<file path="config.mk">
export PLATFORM = asap7
export DESIGN_NAME = neuron_mac_accel
export DESIGN_NICKNAME = d
export VERILOG_FILES = /design/src/rtl/accel_pkg.sv /design/src/rtl/operand_fifo.sv /design/src/rtl/neuron_mac_accel.sv
export SDC_FILE = /design/constraint.sdc
export NUM_CORES = 1
export LEC_CHECK = 0
export ABC_AREA = 1
export BUFFER_PORTS_ARGS = -buffer_cell BUFx4_ASAP7_75t_R
export CORE_MARGIN = 1
export CORE_UTILIZATION = 45
export CORNER = BC
export CTS_BUF_LIST = BUFx8_ASAP7_75t_R
export CTS_CLUSTER_DIAMETER = 40
export DETAILED_ROUTE_END_ITERATION = 8
export GPL_TIMING_DRIVEN = 1
export HOLD_SLACK_MARGIN = 8.0
export PLACE_DENSITY = 0.74
export SLEW_MARGIN = 20
export SYNTH_ARGS = -nofsm -noshare
export SYNTH_HDL_FRONTEND = slang
export SYNTH_HIERARCHICAL = 1
export SYNTH_MINIMUM_KEEP_SIZE = 0
export SYNTH_SLANG_ARGS = --single-unit
</file>
<file path="constraint.sdc">
# times in ps, capacitances in fF
create_clock -name clk -period 850 [get_ports clk]
set_input_delay 127.5 -clock clk [delete_from_list [all_inputs] [get_ports clk]]
set_output_delay 127.5 -clock clk [all_outputs]
set_load 1 [all_outputs]
</file>
<file path="src/rtl/accel_pkg.sv">
// Shared types and constants for the neuron MAC accelerator: FSM states, Q8.8 formats,
// header layout and the shift/saturate/ReLU result function.
package accel_pkg;

  typedef enum logic [2:0] {
    IDLE    = 3'd0,
    GET_CNT = 3'd1,
    MAC     = 3'd2,
    DRAIN   = 3'd3,
    FINISH  = 3'd4,
    DONE    = 3'd5
  } state_e;

  localparam int DATA_W    = 16;
  localparam int FRAC_BITS = 8;
  localparam int ACC_W     = 40;

  localparam logic signed [ACC_W-1:0] SAT_MAX = 40'sd32767;
  localparam logic signed [ACC_W-1:0] SAT_MIN = -40'sd32768;

  localparam int HDR_N_LSB    = 0;
  localparam int HDR_N_MSB    = 5;
  localparam int HDR_RELU_BIT = 15;

  localparam int MAX_N_DEF      = 32;
  localparam int FIFO_DEPTH_DEF = 4;

  // Q16.16 accumulator back to Q8.8, clipped to 16 bits, optional ReLU on the clipped value.
  function automatic logic [DATA_W-1:0] sat_relu(input logic signed [ACC_W-1:0] acc,
                                                 input logic                     relu);
    logic signed [ACC_W-1:0] shifted;
    logic [DATA_W-1:0]       r;
    shifted = acc >>> FRAC_BITS;
    if (shifted > SAT_MAX) begin
      r = SAT_MAX[DATA_W-1:0];
    end else if (shifted < SAT_MIN) begin
      r = SAT_MIN[DATA_W-1:0];
    end else begin
      r = shifted[DATA_W-1:0];
    end
    if (relu && r[DATA_W-1]) begin
      r = '0;
    end
    return r;
  endfunction

endpackage

</file>
<file path="src/rtl/operand_fifo.sv">
// Operand FIFO: one-word push, pair pop of the two oldest words, head and next visible combinationally.
// Pushes while full are refused here; the caller owns the error reporting. flush empties it in one cycle.
module operand_fifo #(
  parameter int  WIDTH = 17,
  parameter int  DEPTH = 4,
  localparam int PTR_W = $clog2(DEPTH),
  localparam int CNT_W = $clog2(DEPTH + 1)
) (
  input  logic             clk,
  input  logic             rst_n,
  input  logic             flush,
  input  logic             push,
  input  logic [WIDTH-1:0] push_dat,
  input  logic             pop2,
  output logic [WIDTH-1:0] head_dat,
  output logic [WIDTH-1:0] next_dat,
  output logic             full,
  output logic             empty,
  output logic [CNT_W-1:0] count
);

  function automatic logic [PTR_W-1:0] ptr_add(input logic [PTR_W-1:0] p, input int unsigned step);
    int unsigned s;
    s = 32'(p) + step;
    if (s >= DEPTH) s = s - DEPTH;
    return s[PTR_W-1:0];
  endfunction

  logic [WIDTH-1:0] mem_q [DEPTH];
  logic [WIDTH-1:0] mem_d [DEPTH];
  logic [PTR_W-1:0] wr_ptr_q, wr_ptr_d;
  logic [PTR_W-1:0] rd_ptr_q, rd_ptr_d;
  logic [CNT_W-1:0] count_q, count_d;
  logic             push_ok, pop_ok;

  assign full     = (count_q == CNT_W'(DEPTH));
  assign empty    = (count_q == '0);
  assign count    = count_q;
  assign head_dat = mem_q[rd_ptr_q];
  assign next_dat = mem_q[ptr_add(rd_ptr_q, 1)];
  assign push_ok  = push && !full && !flush;
  assign pop_ok   = pop2 && (count_q >= CNT_W'(2)) && !flush;

  always_comb begin
    mem_d    = mem_q;
    wr_ptr_d = wr_ptr_q;
    rd_ptr_d = rd_ptr_q;
    count_d  = count_q;
    if (flush) begin
      wr_ptr_d = '0;
      rd_ptr_d = '0;
      count_d  = '0;
    end else begin
      if (push_ok) begin
        mem_d[wr_ptr_q] = push_dat;
        wr_ptr_d        = ptr_add(wr_ptr_q, 1);
      end
      if (pop_ok) begin
        rd_ptr_d = ptr_add(rd_ptr_q, 2);
      end
      case ({push_ok, pop_ok})
        2'b10:   count_d = count_q + CNT_W'(1);
        2'b01:   count_d = count_q - CNT_W'(2);
        2'b11:   count_d = count_q - CNT_W'(1);
        default: count_d = count_q;
      endcase
    end
  end

  always_ff @(posedge clk or negedge rst_n) begin
    if (!rst_n) begin
      wr_ptr_q <= '0;
      rd_ptr_q <= '0;
      count_q  <= '0;
    end else begin
      wr_ptr_q <= wr_ptr_d;
      rd_ptr_q <= rd_ptr_d;
      count_q  <= count_d;
    end
  end

  always_ff @(posedge clk) begin
    mem_q <= mem_d;
  end

endmodule

</file>
<file path="src/rtl/neuron_mac_accel.sv">
// Neuron MAC accelerator: header, then N (x,w) Q8.8 pairs; result 5 cycles after the last w.
// No backpressure: stray or overflowing writes are dropped and flagged on err; accel_en low aborts.
module neuron_mac_accel
  import accel_pkg::*;
#(
  parameter int MAX_N      = MAX_N_DEF,
  parameter int FIFO_DEPTH = FIFO_DEPTH_DEF
) (
  input  logic              clk,
  input  logic              rst_n,
  input  logic              accel_en,
  input  logic              bus_wr,
  input  logic [DATA_W-1:0] bus_wdata,
  output logic              accel_done,
  output logic [DATA_W-1:0] bus_rdata,
  output logic              busy,
  output logic              err
);

  localparam int             CNT_W   = $clog2(FIFO_DEPTH + 1);
  localparam int             N_W     = HDR_N_MSB - HDR_N_LSB + 1;
  localparam int             OP_W    = DATA_W + 1;
  localparam logic [N_W-1:0] MAX_N_V = N_W'(MAX_N);

  state_e                  state_q, state_d;
  logic [N_W-1:0]          n_q, n_d;
  logic [N_W-1:0]          pair_cnt_q, pair_cnt_d;
  logic                    phase_q, phase_d;
  logic                    relu_q, relu_d;
  logic                    prod_vld_q, prod_vld_d;
  logic signed [2*DATA_W-1:0] prod_q, prod_d;
  logic signed [ACC_W-1:0] acc_q, acc_d;
  logic [DATA_W-1:0]       rdata_q, rdata_d;
  logic                    done_q, done_d;
  logic                    err_q, err_d;

  logic            active, abort, hdr_acc, mac_wr, push, pop, last_push, bad_wr, hdr_clamp;
  logic [N_W-1:0]  hdr_n;
  logic [OP_W-1:0] fifo_head, fifo_next;
  logic            fifo_full, fifo_empty;
  logic [CNT_W-1:0] fifo_count;

  assign hdr_n     = bus_wdata[HDR_N_MSB:HDR_N_LSB];
  assign hdr_clamp = (hdr_n > MAX_N_V);

  // Tag bit set on x words so the pop side can check pair alignment.
  operand_fifo #(.WIDTH(OP_W), .DEPTH(FIFO_DEPTH)) u_fifo (
    .clk      (clk),
    .rst_n    (rst_n),
    .flush    (abort),
    .push     (push),
    .push_dat ({~phase_q, bus_wdata}),
    .pop2     (pop),
    .head_dat (fifo_head),
    .next_dat (fifo_next),
    .full     (fifo_full),
    .empty    (fifo_empty),
    .count    (fifo_count)
  );

  always_ff @(posedge clk or negedge rst_n) begin
    if (!rst_n) state_q <= IDLE;
    else        state_q <= state_d;
  end

  always_comb begin
    state_d = state_q;
    case (state_q)
      IDLE:    if (accel_en) state_d = GET_CNT;
      GET_CNT: begin
        if (!accel_en)   state_d = IDLE;
        else if (bus_wr) state_d = (hdr_n == '0) ? FINISH : MAC;
      end
      MAC: begin
        if (abort)          state_d = IDLE;
        else if (last_push) state_d = DRAIN;
      end
      DRAIN: begin
        if (abort)                           state_d = IDLE;
        else if (fifo_empty && !prod_vld_q)  state_d = FINISH;
      end
      FINISH:  state_d = abort ? IDLE : DONE;
      DONE:    if (!accel_en) state_d = IDLE;
      default: state_d = IDLE;
    endcase
  end

  always_comb begin
    active    = (state_q == GET_CNT) || (state_q == MAC) || (state_q == DRAIN) || (state_q == FINISH);
    abort     = active && !accel_en;
    busy      = (state_q != IDLE) && (state_q != DONE);
    hdr_acc   = (state_q == GET_CNT) && accel_en && bus_wr;
    mac_wr    = (state_q == MAC) && accel_en && bus_wr;
    push      = mac_wr && !fifo_full;
    pop       = accel_en && ((state_q == MAC) || (state_q == DRAIN)) &&
                (fifo_count >= CNT_W'(2)) && fifo_head[DATA_W] && !fifo_next[DATA_W];
    last_push = push && phase_q && ((pair_cnt_q + N_W'(1)) == n_q);
    bad_wr    = (bus_wr && ((state_q == DRAIN) || (state_q == FINISH) || (state_q == DONE))) ||
                (mac_wr && fifo_full);
  end

  always_comb begin
    n_d        = n_q;
    pair_cnt_d = pair_cnt_q;
    phase_d    = phase_q;
    relu_d     = relu_q;
    acc_d      = acc_q;
    rdata_d    = rdata_q;
    err_d      = err_q || bad_wr;
    done_d     = 1'b0;
    prod_vld_d = pop;
    prod_d     = prod_q;

    if (pop) begin
      prod_d = (2*DATA_W)'($signed(fifo_head[DATA_W-1:0])) *
               (2*DATA_W)'($signed(fifo_next[DATA_W-1:0]));
    end
    if (prod_vld_q && !abort) begin
      acc_d = acc_q + ACC_W'(prod_q);
    end
    if (push) begin
      phase_d = ~phase_q;
      if (phase_q) pair_cnt_d = pair_cnt_q + N_W'(1);
    end
    if (state_q == FINISH && accel_en) begin
      done_d  = 1'b1;
      rdata_d = sat_relu(acc_q, relu_q);
    end
    if (hdr_acc) begin
      acc_d      = '0;
      relu_d     = bus_wdata[HDR_RELU_BIT];
      n_d        = hdr_clamp ? MAX_N_V : hdr_n;
      err_d      = hdr_clamp;
      pair_cnt_d = '0;
      phase_d    = 1'b0;
    end
  end

  always_ff @(posedge clk or negedge rst_n) begin
    if (!rst_n) begin
      n_q        <= '0;
      pair_cnt_q <= '0;
      phase_q    <= 1'b0;
      relu_q     <= 1'b0;
      prod_vld_q <= 1'b0;
      prod_q     <= '0;
      acc_q      <= '0;
      rdata_q    <= '0;
      done_q     <= 1'b0;
      err_q      <= 1'b0;
    end else begin
      n_q        <= n_d;
      pair_cnt_q <= pair_cnt_d;
      phase_q    <= phase_d;
      relu_q     <= relu_d;
      prod_vld_q <= prod_vld_d;
      prod_q     <= prod_d;
      acc_q      <= acc_d;
      rdata_q    <= rdata_d;
      done_q     <= done_d;
      err_q      <= err_d;
    end
  end

  assign accel_done = done_q;
  assign bus_rdata  = rdata_q;
  assign err        = err_q;

endmodule

</file>
==> results of run 1 <==
==> Yosys cell counts, types with 19 or more instances <==
cell type    number
AND2x2          293
DFFASRHQNx1     114
DFFHQNx1         68
AOI21x1          75
NAND2x1         136
XOR2x2          178
OR2x2            19
AND3x1           35
NOR2x1          204
OA21x2           29
AO22x1           21
FAx1            237
OAI21x1         101
INVx1           551
AO21x1          168
BUFx2            73
XNOR2x2          30
==> worst reg2reg max path, stage delays in order, from the launching register on <==
cell         delay (ps)
DFFASRHQNx1          49
BUFx3                39
AO21x1               80
AND2x2               37
AND2x2               18
NOR2x1                7
OA21x2               29
XOR2x2               55
FAx1                107
INVx1                52
FAx1                 55
INVx1                14
FAx1                 37
INVx1                13
FAx1                 51
XOR2x2               31
AND2x2               17
AND2x2               15
AO221x1              20
INVx1                 9
OAI21x1              11
OR2x2                19
AOI21x1               8
==> worst paths after layout <==
path,startpoint,end,cells after the start
worst max register to register,u_fifo/rd_ptr_q[1]$_DFFE_PN0P_,prod_q[31]$_DFFE_PN0P_,22
max in group asynchronous,rst_n,pair_cnt_q[1]$_DFFE_PN0P_,2
worst max-delay path,u_fifo/rd_ptr_q[1]$_DFFE_PN0P_,prod_q[31]$_DFFE_PN0P_,22
worst min register to register,u_fifo/mem_q[23]$_DFFE_PP_,u_fifo/mem_q[23]$_DFFE_PP_,1
worst min-delay path,u_fifo/mem_q[23]$_DFFE_PP_,u_fifo/mem_q[23]$_DFFE_PP_,1
min in group asynchronous,rst_n,bus_rdata[15]$_DFFE_PN0P_,1
==> cell families (layout without fill, tap and decap cells) <==
family / after synthesis / after routing
fa+ha+maj: 245 / 245
flops: 182 / 182
xor+xnor: 210 / 210
buf+inv: 650 / 637
simple gates: 729 / 729
other cells: 2 / 114
compound gates: 438 / 438
==> registers in the layout, indices dropped and copies added, names as in the netlist <==
signal	flops
u_fifo/rd_ptr_q	1
prod_vld_q	1
prod_q	32
u_fifo/mem_q	68
bus_rdata	16
n_q	6
u_fifo/count	3
accel_done	1
u_fifo/wr_ptr_q	2
acc_q	40
phase_q	1
err	1
state_q	3
relu_q	1
pair_cnt_q	6
==> where the power goes <==
group          internal [uW]  switching, uW  leakage, uW  total (uW)
Combinational            867           1060        0.180        1930
Sequential               405           73.4       0.0221         479
Clock                    107            140      0.00401         247
Total                   1380           1280        0.206        2650
==> routing by layer <==
metal / track usage, % / up-vias
M1: - / 6936
M2: 20.6 / 10500
M3: 17.6 / 970
M4: 1.79 / 61
M5: 1.18 / 2
M6: 0 / 0
M7: 0 / -
==> metrics by stage <==
stage,util (%),worst slack (ps),instances
floorplan,-,148,2568
global placement,47.0,95.4,2756
detailed placement,47.0,78.0,2756
CTS,47.9,72.8,2788
global route,47.9,36.4,2788
finish,47.9,62.7,2788
==> final cells by class <==
| class | instances | area share (%) |
|---|---|---|
| tap | 233 | 2.22 |
| multi-input combinational | 1622 | 64.0 |
| sequential | 182 | 20.6 |
| inverter | 552 | 7.91 |
| tie | 114 | 1.63 |
| clock inverter | 15 | 0.964 |
| clock buffer | 17 | 0.974 |
| timing repair buffer | 53 | 1.70 |
==> run metrics, run 1 <==
status=completed; CTS Buffer Depth=2; synth warn=33; CP arrival=slightly above 800 ps; final WL=5.06 mm; most common cell after layout, fill and taps aside=INVx1; DR WL M4=between 400 and 500 um; cell row count=93; area of placed instances=300 um^2; core area=637 um^2; post-route ant nets=0; largest family of logic cells by synthesized area=simple AND/OR/NAND/NOR gates; nets=between 2000 and 3000; async set-reset flop share out of synthesis=a little over three fifths; RSZ-0062 raised after global routing=false; Worst-path clk slew=around 17 ps; Simple-Gate Fraction of Synth Area=22.4%; total global routing track utilization=8.46%; Main synth FF type=DFFASRHQNx1; root buf cell=BUFx8; Period Utilization, post-route=92.6%; Die Wd=between 20 and 30 um; Die Area=roughly 750 um^2; via density per instance=approximately 6.6; Top delay family on crit path=adder cells; M3 routed WL=about 2.6 mm; critical path class=flop to flop; Synth Register Bits=about 180; Syn-to-layout area delta=4.90%; crit end category=flop; Final min period=around 790 ps; complex-gate fraction of the synthesized area=between 10% and 20%; Min Hold Slack=35.4 ps; multi-input logic area=195 um^2; register area share after synthesis=between 20% and 30%; RePlAce Congestion=0.598; Hold Buf Count CTS=0; Setup Skew=about 5.5 ps; I/O pins=39; R2R Setup Slk=approximately 63 ps; crit-path max FO=43; Post-Synthesis Cells=2456; Post-CTS Setup Inserts=0; Fill cells=3098; most frequent cells in the layout=551 x INVx1, 293 x AND2x2, 237 x FAx1, 204 x NOR2x1, 178 x XOR2x2; Clk Latency, worst-skew pair=53 ps; Synth cell types=between 40 and 50; Leak=a little over 0.2 uW; Worst setup SP type=flop; number of max-cap violations=0; Remaining DRCs=0; drt initial violations=slightly above 500; maximum vdd ir drop=0.00243 V; Top Metal Used=M6; Worst path slowest cell=FAx1; vias in the first global route=about 18000; largest net degree at the start of global routing=68; Worst-Margin Slew=~190 ps; Final Instance Area=about 310 um^2; Total Power=2650 uW; Post-DP HPWL=roughly 4.2 mm; pwr/cell area=about 8700 mW/mm^2; Final Slew Violations=0; Max Clock Freq=approximately 1.3 GHz; PostCTS Resize Cnt=0; xor/xnor share of the synthesized area=11.6%; slowest cell delay on critical path=slightly above 100 ps; input/output buffers=38; share of the synthesized area in the top cell type=~17%; Yosys top cell by area=FAx1; worst path required time=887 ps; H-tree Lvls=4; synth top area cells=FAx1 17%, DFFASRHQNx1 15%, XOR2x2 9.8%; clock sinks=about 180; Fin. Hold Viols=0; global-route wire length before repair=8.58 mm; Sequential Area=between 60 and 70 um^2; Synth Cell Area=between 200 and 300 um^2; CTS Buf Count=17; Remaining Overflow, GRT=0; M2 wire length=~1.9 mm; die span in y=approximately 27 um; Pre-antenna DRT Iters=4; CP bufs+invs=5; routed length per instance=~1.8 um; sum of negative setup slack=0 ps; vias=~18000; Slew headroom=41.6%; Min-Delay Path Class=flop to flop; Setup-failing EPs final=0; initial core utilization=a little under half; fraction of the mapped netlist area in adder cells=roughly 17%; synthesized area per cell=between 0.1 and 0.15 um^2; CTS tree=done; ANT cells=0; share of post-route cells with drive strength above 1=~26%; CP Cell Sequence=BUFx3 -> AO21x1 -> AND2x2 -> AND2x2 -> NOR2x1 -> OA21x2 -> XOR2x2 -> FAx1 -> INVx1 -> FAx1 -> INVx1 -> FAx1 -> INVx1 -> FAx1 -> XOR2x2 -> AND2x2 -> AND2x2 -> AO221x1 -> INVx1 -> OAI21x1 -> OR2x2 -> AOI21x1
Power figures use the tool's default switching activity.
==> run 2: changes to the inputs <==
--- a/config.mk
+++ b/config.mk
@@ -7,6 +7,8 @@
 export LEC_CHECK = 0
 export ABC_AREA = 1
 export BUFFER_PORTS_ARGS = -buffer_cell BUFx4_ASAP7_75t_R
+export CELL_PAD_IN_SITES_DETAIL_PLACEMENT = 1
+export CELL_PAD_IN_SITES_GLOBAL_PLACEMENT = 1
 export CORE_MARGIN = 1
 export CORE_UTILIZATION = 45
 export CORNER = BC
@@ -15,10 +17,8 @@
 export DETAILED_ROUTE_END_ITERATION = 8
 export GPL_TIMING_DRIVEN = 1
 export HOLD_SLACK_MARGIN = 8.0
-export PLACE_DENSITY = 0.74
+export PLACE_DENSITY = 0.86
 export SLEW_MARGIN = 20
 export SYNTH_ARGS = -nofsm -noshare
 export SYNTH_HDL_FRONTEND = slang
-export SYNTH_HIERARCHICAL = 1
-export SYNTH_MINIMUM_KEEP_SIZE = 0
 export SYNTH_SLANG_ARGS = --single-unit
==> run 2 against run 1 <==
- critical path depth grew 10
- first-iteration DRC count increased by 8.9%
- area after synthesis rose by 0.60%
- global-route usage grew 1.4 points
- flip-flop and latch count unchanged
- non-clock buffer count decreased by 11
- critical path type unchanged
==> run metrics, run 2 <==
status=completed; via density per instance=6.82 (+3.1%); crit end category=flop; Synth top cells by count=588 x INVx1, 325 x NOR2x1, 242 x FAx1; Worst path slowest cell=FAx1; Setup-failing EPs final=0 (unchanged); number of max-cap violations=0 (unchanged); vias=19400 (+5.2%); Post-Synthesis Cells=2511 (+2.2%); input/output buffers=38 (unchanged); Fill cells=4447 (+44%); Top Registers=u_fifo.mem_q: 68 flops, acc_q: 40 flops, prod_q: 32 flops; Period Utilization, post-route=95.9% (+3.3 points); clock sinks=182 (unchanged); routed length per instance=2.11 um (+16%); Largest register FFs=68 (unchanged); post-route ant nets=0 (unchanged); cell row count=94 (+1.1%); most common cell after layout, fill and taps aside=INVx1; nets=2857 (+2.1%); CP arrival=852 ps (+28 ps); ANT cells=0 (unchanged); synthesized area per cell=0.117 um^2 (-1.6%); synth warn=1 (-97%); Worst setup SP type=flop; Max Clock Freq=1.23 GHz (-3.4%); vias in the first global route=19600 (+10%); RePlAce Congestion=0.592 (-0.97%); synth top area cells=FAx1 17%, DFFASRHQNx1 15%, NOR2x1 9.7%; Hold Buf Count CTS=0 (unchanged); largest reg by FF count=u_fifo.mem_q; async set-reset flop share out of synthesis=62.6% (unchanged); Pre-antenna DRT Iters=4 (unchanged); share of the synthesized area in the top cell type=16.9% (+0.25 points); Syn-to-layout area delta=4.72%; Yosys top cell by area=FAx1; drt initial violations=552 (+8.9%); Post-CTS Setup Inserts=0 (unchanged); final WL=5.99 mm (+18%); sum of negative setup slack=0 ps (unchanged); Setup Skew=22.7 ps (+17.2 ps); H-tree Lvls=4 (unchanged); Slew headroom=25.0% (-17 points); slowest cell delay on critical path=70 ps (-34 ps); CTS tree=done; CTS Buf Count=17 (unchanged); crit-path max FO=28 (-35%); total global routing track utilization=9.86% (+1.4 points); share of post-route cells with drive strength above 1=22.2% (-3.7 points); M2 wire length=2.22 mm (+16%); Die Area=757 um^2 (+0.55%); Remaining Overflow, GRT=0 (unchanged); most frequent cells in the layout=590 x INVx1, 324 x NOR2x1, 242 x FAx1, 196 x NAND2x1, 175 x XOR2x2; Fin. Hold Viols=0 (unchanged); RSZ-0062 raised after global routing=false; die span in y=27.5 um (+0.28%); Synth Cell Area=293 um^2 (+0.60%); root buf cell=BUFx8; critical path class=flop to flop; Synth Register Bits=182 (unchanged); Synth cell types=39 (-4.9%); Main synth FF type=DFFASRHQNx1; M3 routed WL=3.25 mm (+24%); I/O pins=39 (unchanged); Min-Delay Path Class=flop to flop; Final min period=815 ps (+27.9 ps); global-route wire length before repair=9.80 mm (+14%); Remaining DRCs=0 (unchanged); Worst-path clk slew=17 ps (about the same); PostCTS Resize Cnt=0 (unchanged); Clk Latency, worst-skew pair=68 ps (+15 ps); register area share after synthesis=21.5% (-0.13 points); core area=647 um^2 (+1.5%); DR WL M4=428 um (-7.0%); largest net degree at the start of global routing=68 (unchanged); worst path required time=887 ps (about the same); Die Wd=27.5 um (+0.28%); Final Slew Violations=0 (unchanged); Post-DP HPWL=5.02 mm (+20%); most frequent cell after synthesis=INVx1; Worst-Margin Slew=240 ps (+53.3 ps); CTS Buffer Depth=2 (unchanged); initial core utilization=45.3% (-0.41 points)
run 2: cell types whose count changed in the layout (fill, tap and decap cells not counted), sizes merged, moves of 18 or more:
cell / delta
NAND2: +52
NOR2: +121
INV: +42
OR2: +18
AOI21: -25
AND2: -151
OAI21: -38
AO21: -57
OA21: +79
AO32: +18
run 2: layout make-up:
| cell class | instances | area (um^2) | area share [%] |
|---|---|---|---|
| Inverter | 591 | 25.9 | 8.44 |
| Clock inverter | 14 | 1.60 | 0.523 |
| Multi-Input combinational cell | 1647 | 197 | 64.2 |
| Tie cell | 114 | 4.99 | 1.63 |
| Tap cell | 236 | 6.88 | 2.24 |
| Timing Repair Buffer | 42 | 4.23 | 1.38 |
| Clock buffer | 18 | 3.15 | 1.03 |
| Sequential cell | 182 | 63.0 | 20.5 |
run 2: final timing paths:
path	start	end	slack [ps]	cells past startpoint
setup / recovery	u_fifo.rd_ptr_q[1]$_DFFE_PN0P_	prod_q[28]$_DFFE_PN0P_	35	32
hold / removal	acc_q[4]$_DFFE_PN0P_	acc_q[4]$_DFFE_PN0P_	41	1
setup reg to reg	u_fifo.rd_ptr_q[1]$_DFFE_PN0P_	prod_q[28]$_DFFE_PN0P_	35	32
hold reg to reg	acc_q[4]$_DFFE_PN0P_	acc_q[4]$_DFFE_PN0P_	41	1
max in group asynchronous	rst_n	n_q[3]$_DFFE_PN0P_	640	2
min in group asynchronous	rst_n	acc_q[9]$_DFFE_PN0P_	95	1
run 2: per-stage QoR:
stage	hold WS [ps]	setup WS, ps	util (%)	std cells	area [um^2]
after floorplan	38.0	121	-	2624	298
after global placement	39.1	65.8	46.7	2812	302
after detailed placement	40.4	58.1	46.7	2812	302
after CTS	40.9	50.1	47.4	2844	307
after global routing	42.4	1.01	47.4	2844	307
final	41.0	34.8	47.4	2844	307
run 2: routing by layer:
| layer | track usage [%] | up-vias |
|---|---|---|
| M7 | 0 | - |
| M6 | 0 | 0 |
| M5 | 1.64 | 2 |
| M4 | 1.83 | 60 |
| M3 | 22.0 | 881 |
| M2 | 22.2 | 11400 |
| M1 | - | 7089 |
run 2: cells by family (layout without fill, tap and decap cells):
kind of cell	Yosys count	in the layout	synth area share, %
AND/OR/NAND/NOR	778	778	23.6
flip-flops	182	182	21.5
other	1	114	0.0149
adder cells (fa/ha/maj)	252	252	17.3
buffers and inverters	681	665	11.2
AO/OA/AOI/OAI	422	422	15.6
XOR/XNOR	195	195	10.7
run 2: critical path: cells and delay by family (launching register included):
family	cells	cell delay [ps]
adders and majority gates	2	85
xor gates and xnor gates	3	75
buffers and inverters	5	103
DFF	1	44
AOI/OAI and AO/OA	9	154
and+or+nand+nor	13	304
Power of run 2 is left out: the tool's default activity adds up to more than one toggle a clock period on the data nets, which glitch-free logic cannot reach.
